--- src/rtl/stream_io_ctrl.sv ---
// stream_io_ctrl: host command engine moving words to/from stream memories and running execution
module stream_io_ctrl #(
  parameter int N_PE = 64,
  parameter int ADDR_L = 10,
  parameter int DATA_L = 32,
  parameter int RD_TIMEOUT = 16,
  localparam int STREAM_ID_L = $clog2(N_PE)
) (
  input  logic                          clk,
  input  logic                          rst,
  input  logic [1:0]                    cmd_op,
  input  logic [1:0]                    cmd_type,
  input  logic [STREAM_ID_L-1:0]        cmd_stream,
  input  logic [ADDR_L-1:0]             cmd_addr,
  input  logic [ADDR_L:0]               cmd_len,
  input  logic                          cmd_vld,
  output logic                          cmd_rdy,
  input  logic [DATA_L-1:0]             host_wr_data,
  input  logic                          host_wr_vld,
  output logic                          host_wr_rdy,
  output logic [DATA_L-1:0]             host_rd_data,
  output logic                          host_rd_vld,
  input  logic                          host_rd_rdy,
  output logic                          busy,
  output logic                          err,
  output logic [DATA_L-1:0]             wr_data_io,
  output logic [2+STREAM_ID_L+ADDR_L-1:0] full_addr_io,
  output logic                          wr_vld_io,
  output logic                          rd_vld_io,
  input  logic [DATA_L-1:0]             rd_data_io,
  input  logic                          rd_data_vld_io,
  output logic                          reset_execution_io,
  output logic                          enable_execution_io,
  input  logic                          done_execution_io
);
  localparam int TW = $clog2(RD_TIMEOUT + 1);
  typedef enum logic [2:0] {IDLE, WR, RD_REQ, RD_WAIT, RD_OUT, EX_RST, EX_RUN} state_t;
  state_t state, nxt;
  logic [1:0] typ;
  logic [STREAM_ID_L-1:0] strm;
  logic [ADDR_L-1:0] cur_addr;
  logic [ADDR_L:0] len, cnt;
  logic [TW-1:0] tmr;
  logic acc, bad_t, bad, wr_hs, rd_hs, last, tmo;
  logic [2+STREAM_ID_L+ADDR_L-1:0] rd_fa;
  assign acc = cmd_vld && state == IDLE;
  assign bad_t = cmd_op == 2'd3 || (!cmd_op[1] && cmd_type == 2'd3);
  assign bad = bad_t || cmd_len == '0;
  assign wr_hs = state == WR && host_wr_vld;
  assign rd_hs = state == RD_OUT && host_rd_rdy;
  assign last = cnt == len - 1'b1;
  assign tmo = tmr == TW'(RD_TIMEOUT - 1);
  assign rd_fa = state == IDLE ? {cmd_type, cmd_stream, cmd_addr} : {typ, strm, cur_addr + 1'b1};
  // state register
  always_ff @(posedge clk) state <= rst ? IDLE : nxt;
  // next-state selection
  always_comb begin
    nxt = state;
    case (state)
      IDLE:    if (acc && !bad) nxt = cmd_op == 2'd0 ? WR : cmd_op == 2'd1 ? RD_REQ : EX_RST;
      WR:      if (host_wr_vld && last) nxt = IDLE;
      RD_REQ:  nxt = RD_WAIT;
      RD_WAIT: nxt = rd_data_vld_io ? RD_OUT : tmo ? IDLE : RD_WAIT;
      RD_OUT:  if (host_rd_rdy) nxt = last ? IDLE : RD_REQ;
      EX_RST:  nxt = EX_RUN;
      EX_RUN:  if (done_execution_io) nxt = IDLE;
      default: nxt = IDLE;
    endcase
  end
  // host-side handshake outputs decoded from state
  always_comb begin
    cmd_rdy = state == IDLE;
    host_wr_rdy = state == WR;
    busy = state != IDLE;
  end
  // strobes follow the next state so each is high exactly while its state is current
  always_ff @(posedge clk) begin
    if (rst) begin
      wr_vld_io <= 1'b0;
      rd_vld_io <= 1'b0;
      reset_execution_io <= 1'b0;
      enable_execution_io <= 1'b0;
      wr_data_io <= '0;
      full_addr_io <= '0;
      host_rd_data <= '0;
      host_rd_vld <= 1'b0;
      err <= 1'b0;
      typ <= '0;
      strm <= '0;
      cur_addr <= '0;
      len <= '0;
      cnt <= '0;
      tmr <= '0;
    end else begin
      wr_vld_io <= wr_hs;
      rd_vld_io <= nxt == RD_REQ;
      reset_execution_io <= nxt == EX_RST;
      enable_execution_io <= nxt == EX_RUN;
      tmr <= state == RD_WAIT ? tmr + 1'b1 : '0;
      if (acc) begin
        typ <= cmd_type;
        strm <= cmd_stream;
        cur_addr <= cmd_addr;
        len <= cmd_len;
        cnt <= '0;
      end
      if (acc && bad_t) err <= 1'b1;
      if (wr_hs) begin
        wr_data_io <= host_wr_data;
        full_addr_io <= {typ, strm, cur_addr};
        cur_addr <= cur_addr + 1'b1;
        cnt <= cnt + 1'b1;
      end
      if (nxt == RD_REQ) full_addr_io <= rd_fa;
      if (state == RD_WAIT && rd_data_vld_io) begin
        host_rd_data <= rd_data_io;
        host_rd_vld <= 1'b1;
      end
      if (state == RD_WAIT && !rd_data_vld_io && tmo) err <= 1'b1;
      if (rd_hs) begin
        host_rd_vld <= 1'b0;
        cur_addr <= cur_addr + 1'b1;
        cnt <= cnt + 1'b1;
      end
    end
  end
endmodule

--- config.mk ---
export PLATFORM = ihp-sg13g2
export DESIGN_NAME = stream_io_ctrl
export DESIGN_NICKNAME = d
export VERILOG_FILES = /design/src/rtl/stream_io_ctrl.sv
export SDC_FILE = /design/constraint.sdc
export NUM_CORES = 1
export LEC_CHECK = 0
export BUFFER_PORTS_ARGS = -buffer_cell sg13g2_buf_2
export CORE_UTILIZATION = 34
export CTS_CLUSTER_DIAMETER = 30
export DETAILED_ROUTE_END_ITERATION = 10
export GPL_TIMING_DRIVEN = 0
export PLACE_DENSITY = 0.6
export SYNTH_ARGS = -nofsm -noshare
export SYNTH_HDL_FRONTEND = slang
export SYNTH_SLANG_ARGS = --single-unit
--- constraint.sdc ---
create_clock -name clk -period 4.4 [get_ports clk]
set_input_delay 0.88 -clock clk [delete_from_list [all_inputs] [get_ports clk]]
set_output_delay 0.88 -clock clk [all_outputs]
set_load 0.02 [all_outputs]
==> results.cfg, run 1 <==
[power_and_ir_drop]
power_uw = 3720
pwr-share-clk_pct = 41.8
vdd_drop_max_mv = 5.22
pwr-share-comb_pct = 10.5
power_density_nw_per_um2 = 212
p_leak_uw = 1.33
power.switching_uw = 719
power_frac_seq_pct = 47.7
swShare_pct = 19.4
p_int_uw = 3000

[synthesis]
ys_ff_latch = 136
yosysSeqAreaShare_pct = 51.6
yosysUniqueCellTypes = 38
netlist_area_um2 = 12900
synth_warnings = 1
synth_area_per_cell_um2 = 15.8
syn_inst = 816
ys.flop_type = dfrbpq_1

[floorplanning]
die-area_um2 = 52800
die_w_um = 230
rows = 51
die_h_um = 230
nWellTaps = 0
start_util_pct = 34.4
core_um2 = 37500
io_pins = 193

[min_path]
hold_class = flip-flop to flip-flop

[global_routing]
antenna_found_initial = 0
first_global_vias = 6765
track_usage_pct = 7.88
grt_overflow = 0
grt_max_degree = 17
grt_pass1_wl_um = 47200

[setup_path]
crit_arrival_ps = 1560
crit_path_start_kind = flip-flop
slowest_delay_ps = 220
path_cells = buf_2, buf_1, nor3_1, buf_2, buf_1, buf_1, buf_2
cp_slowest_cell = buf_1
required_ps = 3520
critPathMaxFanout = 8
worstSetupPathType = flip-flop to output port
end_kind = output port

[cells_and_area]
layout.nets = 1340
layout_common_cells = nand2_1, buf_2, dfrbpq_1, tiehi, a21oi_1
n_antenna_cell = 0
syn_to_final_growth_pct = 35.5
layout.cells.non_filler = 1244
fillCellCount = 2316
layout_commonest_cell = nand2_1
drive_above_1_share_pct = 22.4

[sta]
clock.fmax_mhz = 409
fin_crit_sh_pct = 55.5
relSlewSlack_pct = 87.1
holdWs_ps = 290
hold_viol = 0
slew_viol_final = 0
tightest_slew_ps = 324
drv_fanout = 1
fin_ws_ps = 1960
fin_skew_ps = 9.29
rsz0062_at_grt = false
tns_ps = 0
min_period_ps = 2440
finalSetupViolCount = 0

[cts]
postCtsSetupRepairBufs = 0
cts_hold_buf = 0
ctsResizeCount = 0
cts_buffers = 49
cts_buffer_depth = 3
clkTransAtPathRegs_ps = 30
cts-root-buf = buf_8
insertion_delay_ps = 370
clock_sinks = 136
cts_tree = built
htree_num_levels = 5

[drt]
drc = 0
drt-pass1-iter-count = 4
ant_nets = 0
wl_um = 31800
vias = 6445
wl_per_cell_um = 25.6
routed_via_density = 5.18
drt_iter0_markers = 240

[place]
dp_cells = 1187
place_congestion = 0.502
port-buffer-count = 190
dp_hpwl_um = 25400
post-place-ws_ps = 1620

[run_status]
status = finished with violations
failed_checks = max-fanout violations

[flow_run]
maxCapViolations = 0
==> logic make-up after synthesis <==
kind of cell	after synthesis	synth area share [%]
AOI/OAI and AO/OA	164	12.1
xor gates and xnor gates	27	3.04
buffers and inverters	85	5.77
DFF	136	51.6
muxes	24	3.53
other	1	0.0563
and+or+nand+nor	379	23.8
==> cell type report <==
class	count	area [um^2]	area share, %
Timing Repair Buffer	236	2060	11.8
Multi-Input combinational cell	594	5490	31.4
Buffer	68	650	3.71
Clock buffer	49	1500	8.60
Clock inverter	8	43.5	0.249
Inverter	17	94.3	0.540
Sequential cell	136	6660	38.1
Tie cell	136	987	5.64
==> registers in the layout (all words and copies together), names as in the netlist <==
signal,cells
len,11
cur_addr,10
cnt,11
wr_data_io,32
err,1
typ,2
rd_vld_io,1
host_rd_data,32
wr_vld_io,1
enable_execution_io,1
strm,6
tmr,5
host_rd_vld,1
state,3
full_addr_io,18
reset_execution_io,1
==> stage by stage <==
step	cell area (um^2)	utilization, %
finish	17500	46.7
global route	17500	46.7
CTS	17500	46.7
detailed placement	15900	42.5
global placement	15600	41.6
floorplan	13900	-
==> synth_stat cells, types with 2 or more instances <==
| cell | n | area, um^2 |
|---|---|---|
| buf_8 | 8 | 189 |
| nor3_1 | 22 | 200 |
| xor2_1 | 10 | 145 |
| nand4_1 | 5 | 54.4 |
| mux2_1 | 13 | 236 |
| buf_4 | 2 | 29.0 |
| and3_1 | 3 | 38.1 |
| a21oi_1 | 118 | 1070 |
| nand2_1 | 236 | 1710 |
| buf_1 | 52 | 377 |
| xnor2_1 | 17 | 247 |
| and2_1 | 13 | 118 |
| or2_1 | 2 | 18.1 |
| buf_2 | 6 | 54.4 |
| inv_1 | 16 | 87.1 |
| nor2b_1 | 18 | 163 |
| and4_1 | 3 | 43.5 |
| nand2b_1 | 4 | 36.3 |
| nand3b_1 | 4 | 50.8 |
| nor2_1 | 43 | 312 |
| dfrbpq_1 | 136 | 6660 |
| nor4_2 | 3 | 65.3 |
| a221oi_1 | 9 | 131 |
| nor4_1 | 5 | 54.4 |
| or4_2 | 3 | 49.0 |
| a21o_1 | 3 | 38.1 |
| mux2_2 | 11 | 220 |
| a22oi_1 | 7 | 75.9 |
| nand3_1 | 10 | 90.7 |
| o21ai_1 | 26 | 236 |
==> worst paths after layout <==
| check | start | end | slack [ps] | cells after the start |
|---|---|---|---|---|
| worst max-delay path | state[0] | cmd_rdy | 1960 | 7 |
| worst min-delay path | wr_data_io[21] | wr_data_io[21] | 290 | 2 |
| worst max register to register | state[0] | full_addr_io[4] | 2210 | 13 |
| worst min register to register | wr_data_io[21] | wr_data_io[21] | 290 | 2 |
==> power by group through the flow <==
stage	clock, uW	sequential [uW]	combinational, uW
2_1_floorplan	0	1800	228
3_3_place_gp	0	1780	370
3_5_place_dp	0	1780	391
4_1_cts	1570	1770	393
5_1_grt	1640	1770	432
6_report	1550	1770	392
==> critical path: cells and delay by family, from the launching register on <==
kind	cells	cell delay, ps
and+or+nand+nor	1	130
buffers and inverters	6	890
DFF	1	160
==> metal layers <==
layer	GRT usage (%)	wire (um)	part of all wire (%)
Metal2	18.4	16300	51
Metal3	13.4	15200	48
Metal4	0.108	374	1.2
Metal5	0	0	0
Power figures use the tool's default switching activity.
==> run 2: changes to the inputs <==
--- a/config.mk
+++ b/config.mk
@@ -10,7 +10,7 @@
 export CTS_CLUSTER_DIAMETER = 30
 export DETAILED_ROUTE_END_ITERATION = 10
 export GPL_TIMING_DRIVEN = 0
-export PLACE_DENSITY = 0.6
+export PLACE_DENSITY = 0.62
 export SYNTH_ARGS = -nofsm -noshare
 export SYNTH_HDL_FRONTEND = slang
 export SYNTH_SLANG_ARGS = --single-unit
==> constraint.sdc (replaced) <==
create_clock -name clk -period 2.1 [get_ports clk]
set_input_delay 0.42 -clock clk [delete_from_list [all_inputs] [get_ports clk]]
set_output_delay 0.42 -clock clk [all_outputs]
set_load 0.02 [all_outputs]
==> results.cfg, run 2 (synthesis results as in run 1) <==
[run_status]
status = finished with violations
failed_checks = max-fanout violations

[cells_and_area]
final_util_pct = 46.8
drive_above_1_share_pct = 23.3
top_regs = host_rd_data (32), wr_data_io (32), full_addr_io (18)
layout.nets = 1340
layout.cells.non_filler = 1244
syn_to_final_growth_pct = 35.9
layout_commonest_cell = nand2_1
layout_common_cells = nand2_1, buf_2, dfrbpq_1, tiehi, a21oi_1
design_area_um2 = 17500
n_antenna_cell = 0

[place]
dp_cells = 1187
post-place-ws_ps = -243
port-buffer-count = 190
dp_hpwl_um = 25200
placed_area_um2 = 15900
place_congestion = 0.523

[drt]
wl_um = 31600
vias = 6599
drt_iter0_markers = 293
drt-pass1-iter-count = 4
wl_per_cell_um = 25.4
drc = 0
ant_nets = 0
routed_via_density = 5.30

[setup_path]
r2r_cells = 13
reg2reg_from = state[1]
cp_slowest_cell = and4_2
cpMostUsedCell = buf_2
worstSetupPathType = flip-flop to flip-flop
end_kind = flip-flop
crit_buf_inv = 6
cp_top_family = simple AND/OR/NAND/NOR gates
path_cells = buf_2, buf_2, nor3_2, buf_4, and4_2, nand2_2, buf_2, and2_1, or2_2, nor2_1, buf_8, buf_4, mux2_2
r2r_end = full_addr_io[2]
crit_arrival_ps = 2200
crit_path_start_kind = flip-flop
slowest_delay_ps = 220
required_ps = 2340
critPathMaxFanout = 8
rrSetupSlack_ps = 140

[cts]
cts_buffers = 49
cts_hold_buf = 0
htree_num_levels = 5
cts_buffer_depth = 3
clkTransAtPathRegs_ps = 20
insertion_delay_ps = 370
cts-root-buf = buf_8
clock_sinks = 136
cts_tree = built

[min_path]
hold_class = primary input to flip-flop
holdPathEnd = wr_data_io[30]
hold_path_depth = 3
hold_start = host_wr_data[30]

[global_routing]
antenna_found_initial = 0
grt_overflow = 0
grt_pass1_wl_um = 46900
first_global_vias = 6739
grt_max_degree = 17
track_usage_pct = 7.81

[power_and_ir_drop]
power_density_nw_per_um2 = 444
vdd_drop_max_mv = 9.39
p_leak_uw = 1.33

[sta]
drv_fanout = 1
rsz0062_at_grt = false
fin_ws_ps = 141
relSlewSlack_pct = 88.2
hold_viol = 0
slew_viol_final = 0
tightest_slew_ps = 296
fin_skew_ps = 11.0
min_period_ps = 1960
fin_crit_sh_pct = 93.3
finalSetupViolCount = 0
clock.fmax_mhz = 510

[floorplanning]
die_h_um = 230
io_pins = 193
rows = 51
die-area_um2 = 52800
nWellTaps = 0
die_w_um = 230
core_um2 = 37500
start_util_pct = 34.4

[flow_run]
maxCapViolations = 0
[run 2: cell count changes in the layout (fill, tap and decap cells not counted)]
cell	change
buf_1	-10
buf_2	+7
buf_4	+3
nor3_1	-1
nor3_2	+1
[run 2: through the flow]
stage	setup TNS (ps)	hold slack (ps)	power, uW
3_3_place_gp	-19.0	285	4510
6_report	0	219	7780
2_1_floorplan	0	278	4240
4_1_cts	0	170	7820
3_5_place_dp	-3840	287	4560
5_1_grt	0	186	8060
[run 2: final cells by class]
cell class                 count  area, um^2
fill                        2302       19900
sequential                   136        6660
multi-input combinational    594        5500
timing repair buffer         236        2090
clock buffer                  49        1500
tie                          136         987
buffer                        68         655
inverter                      17        94.3
clock inverter                 8        43.5
[run 2: what timing repair did]
item,in CTS,in global routing
gates resized for setup,3,11
endpoints found under the hold margin,0,0
setup buffers,0,0
endpoints found under the setup margin,31,37
[run 2: worst min-delay path, cell delays in order]
cell and delay, ps:
buf_2 60, nand2_1 30, a21oi_1 50
[run 2: how the worst max path moves through the flow]
stage / from / end / slack (ps) / cells after the start
6_report: state[1] / full_addr_io[2] / 140 / 13
5_1_grt: state[0] / wr_data_io[9] / 20 / 13
4_1_cts: state[1] / wr_data_io[7] / 3 / 14
3_5_place_dp: cmd_len[10] / full_addr_io[2] / -240 / 11
3_3_place_gp: cmd_len[10] / full_addr_io[2] / -4 / 10
2_1_floorplan: cmd_len[2] / full_addr_io[9] / 470 / 9
[run 2: power breakdown]
| part | total (uW) | internal, uW | switching (uW) |
|---|---|---|---|
| sequential | 3710 | 3670 | 40.2 |
| combinational | 836 | 345 | 492 |
| clock | 3240 | 2270 | 968 |
[run 2: routing by layer]
metal	vias to the layer above	routed length [um]	track usage [%]
Metal1	3542	-	-
Metal2	2997	16200	18.2
Metal3	60	15000	13.5
Metal4	0	352	0
Metal5	-	0	0
==> run 3: changes to the inputs <==
--- a/config.mk
+++ b/config.mk
@@ -6,11 +6,12 @@
 export NUM_CORES = 1
 export LEC_CHECK = 0
 export BUFFER_PORTS_ARGS = -buffer_cell sg13g2_buf_2
-export CORE_UTILIZATION = 34
+export CORE_MARGIN = 22
+export CORE_UTILIZATION = 29
 export CTS_CLUSTER_DIAMETER = 30
 export DETAILED_ROUTE_END_ITERATION = 10
 export GPL_TIMING_DRIVEN = 0
-export PLACE_DENSITY = 0.62
+export PLACE_DENSITY = 0.55
 export SYNTH_ARGS = -nofsm -noshare
 export SYNTH_HDL_FRONTEND = slang
 export SYNTH_SLANG_ARGS = --single-unit
==> results.cfg, run 3 (synthesis results as in run 1) <==
[sta]
fin_skew_ps = 24.1
fin_ws_ps = 122
tns_ps = 0
hold_viol = 0
clock.fmax_mhz = 506
fin_crit_sh_pct = 94.2
tightest_slew_ps = 370
relSlewSlack_pct = 85.2
drv_fanout = 1
min_period_ps = 1980
finalSetupViolCount = 0
slew_viol_final = 0

[setup_path]
end_kind = flip-flop
cp_num_cells = 13
slowest_delay_ps = 210
worstSetupPathType = flip-flop to flip-flop
crit_arrival_ps = 2220
critPathMaxFanout = 8
cp_slowest_cell = and4_2
cpMostUsedCell = buf_2
path_cells = buf_2, buf_2, nor3_1, buf_4, and4_2, nand2_2, buf_2, and2_1, or2_2, nor2_1, buf_8, buf_4, mux2_2
r2r_end = full_addr_io[2]
r2r_cells = 13
required_ps = 2340
reg2reg_from = state[0]
rrSetupSlack_ps = 120
crit_buf_inv = 6
crit_path_start_kind = flip-flop
cp_top_family = simple AND/OR/NAND/NOR gates

[cells_and_area]
layout.nets = 1340
final_util_pct = 40.0
n_antenna_cell = 0
drive_above_1_share_pct = 22.9
layout_commonest_cell = nand2_1
top_regs = host_rd_data (32), wr_data_io (32), full_addr_io (18)
layout_common_cells = nand2_1, buf_2, dfrbpq_1, tiehi, a21oi_1
syn_to_final_growth_pct = 35.7
design_area_um2 = 17500

[power_and_ir_drop]
pwr-share-clk_pct = 41.7
power_frac_seq_pct = 47.6
p_int_uw = 6280
power_density_nw_per_um2 = 445
swShare_pct = 19.4
p_leak_uw = 1.72
vdd_drop_max_mv = 8.16
pwr-share-comb_pct = 10.6
power.switching_uw = 1510

[floorplanning]
rows = 55
start_util_pct = 29.5
core_um2 = 43800
die_h_um = 255
die-area_um2 = 65000
die_w_um = 255
nWellTaps = 0
io_pins = 193

[min_path]
hold_path_depth = 3
hold_start = host_wr_data[31]
holdPathEnd = wr_data_io[31]
hold_class = primary input to flip-flop

[flow_run]
maxCapViolations = 0

[cts]
cts_tree = built
cts_hold_buf = 0
htree_num_levels = 5
clkTransAtPathRegs_ps = 30
clock_sinks = 136
insertion_delay_ps = 380
postCtsSetupRepairBufs = 0
cts_buffer_depth = 3
cts_buffers = 49
cts-root-buf = buf_8

[drt]
dr_wl_metal4_um = 826
wl_metal2_um = 17300
wl_per_cell_um = 27.1
routed-wl-metal3_um = 15600
ant_nets = 0
drt_iter0_markers = 299
wl_um = 33700
drt-pass1-iter-count = 4
routed_via_density = 5.23
drc = 0
vias = 6504

[global_routing]
antenna_found_initial = 0
grt_max_degree = 17
grt_overflow = 0
first_global_vias = 6815
grt_pass1_wl_um = 49800
track_usage_pct = 6.89

[run_status]
status = finished with violations
failed_checks = max-fanout violations

[place]
port-buffer-count = 190
dp_hpwl_um = 27200
placed_area_um2 = 15900
post-place-ws_ps = -289
place_congestion = 0.582
run 3: changes by cell type in the layout (fill, tap and decap cells not counted):
cell	change
buf_1	+4
buf_2	-3
buf_4	-1
nor3_1	+1
nor3_2	-1
run 3: how the worst max path moves through the flow:
stage / start / endpoint / slack [ps]
after floorplan: cmd_len[2] / full_addr_io[9] / 470
after global placement: cmd_len[10] / full_addr_io[8] / -80
after detailed placement: cmd_len[10] / full_addr_io[8] / -290
after CTS: state[1] / wr_data_io[20] / 20
after global routing: state[0] / full_addr_io[2] / -30
final: state[0] / full_addr_io[2] / 120
run 3: timing repair:
action | in CTS | in global routing
endpoints found under the hold margin | 0 | 0
setup endpoints to repair | 7 | 23
pin swaps | 0 | 0
gates resized for setup | 2 | 6
run 3: final cells by class:
type	instances	area, um^2
Fill cell	2846	26300
Sequential cell	136	6660
Multi-Input combinational cell	594	5490
Timing Repair Buffer	236	2070
Clock buffer	49	1500
Tie cell	136	987
Buffer	68	655
Inverter	17	94.3
Clock inverter	8	43.5
run 3: worst reg2reg max path: cells and delay by family, from the launching register on:
family	cells	stage delay (ps)
flip-flops	1	160
multiplexers	1	190
AND/OR/NAND/NOR	6	790
buffers and inverters	6	710
run 3: power groups by stage:
stage | Combinational (uW) | Clock [uW] | Sequential (uW)
3_5_place_dp | 832 | 0 | 3740
4_1_cts | 836 | 3300 | 3710
6_report | 829 | 3250 | 3710
2_1_floorplan | 477 | 0 | 3770
5_1_grt | 930 | 3450 | 3720
3_3_place_gp | 786 | 0 | 3740
run 3: metrics by stage:
stage | hold slack [ps] | power, uW | instances
floorplan | 278 | 4240 | 951
global placement | 286 | 4520 | 1141
detailed placement | 288 | 4570 | 1187
CTS | 178 | 7850 | 1244
global route | 156 | 8100 | 1244
finish | 213 | 7790 | 1244
run 3: per-layer routing:
metal   up-vias  part of all wire [%]  track usage, %
Metal5        -                 0.036               0
Metal2     2884                    51            16.5
Metal4        3                   2.5           0.202
Metal1     3545                     -               -
Metal3       72                    46            11.4
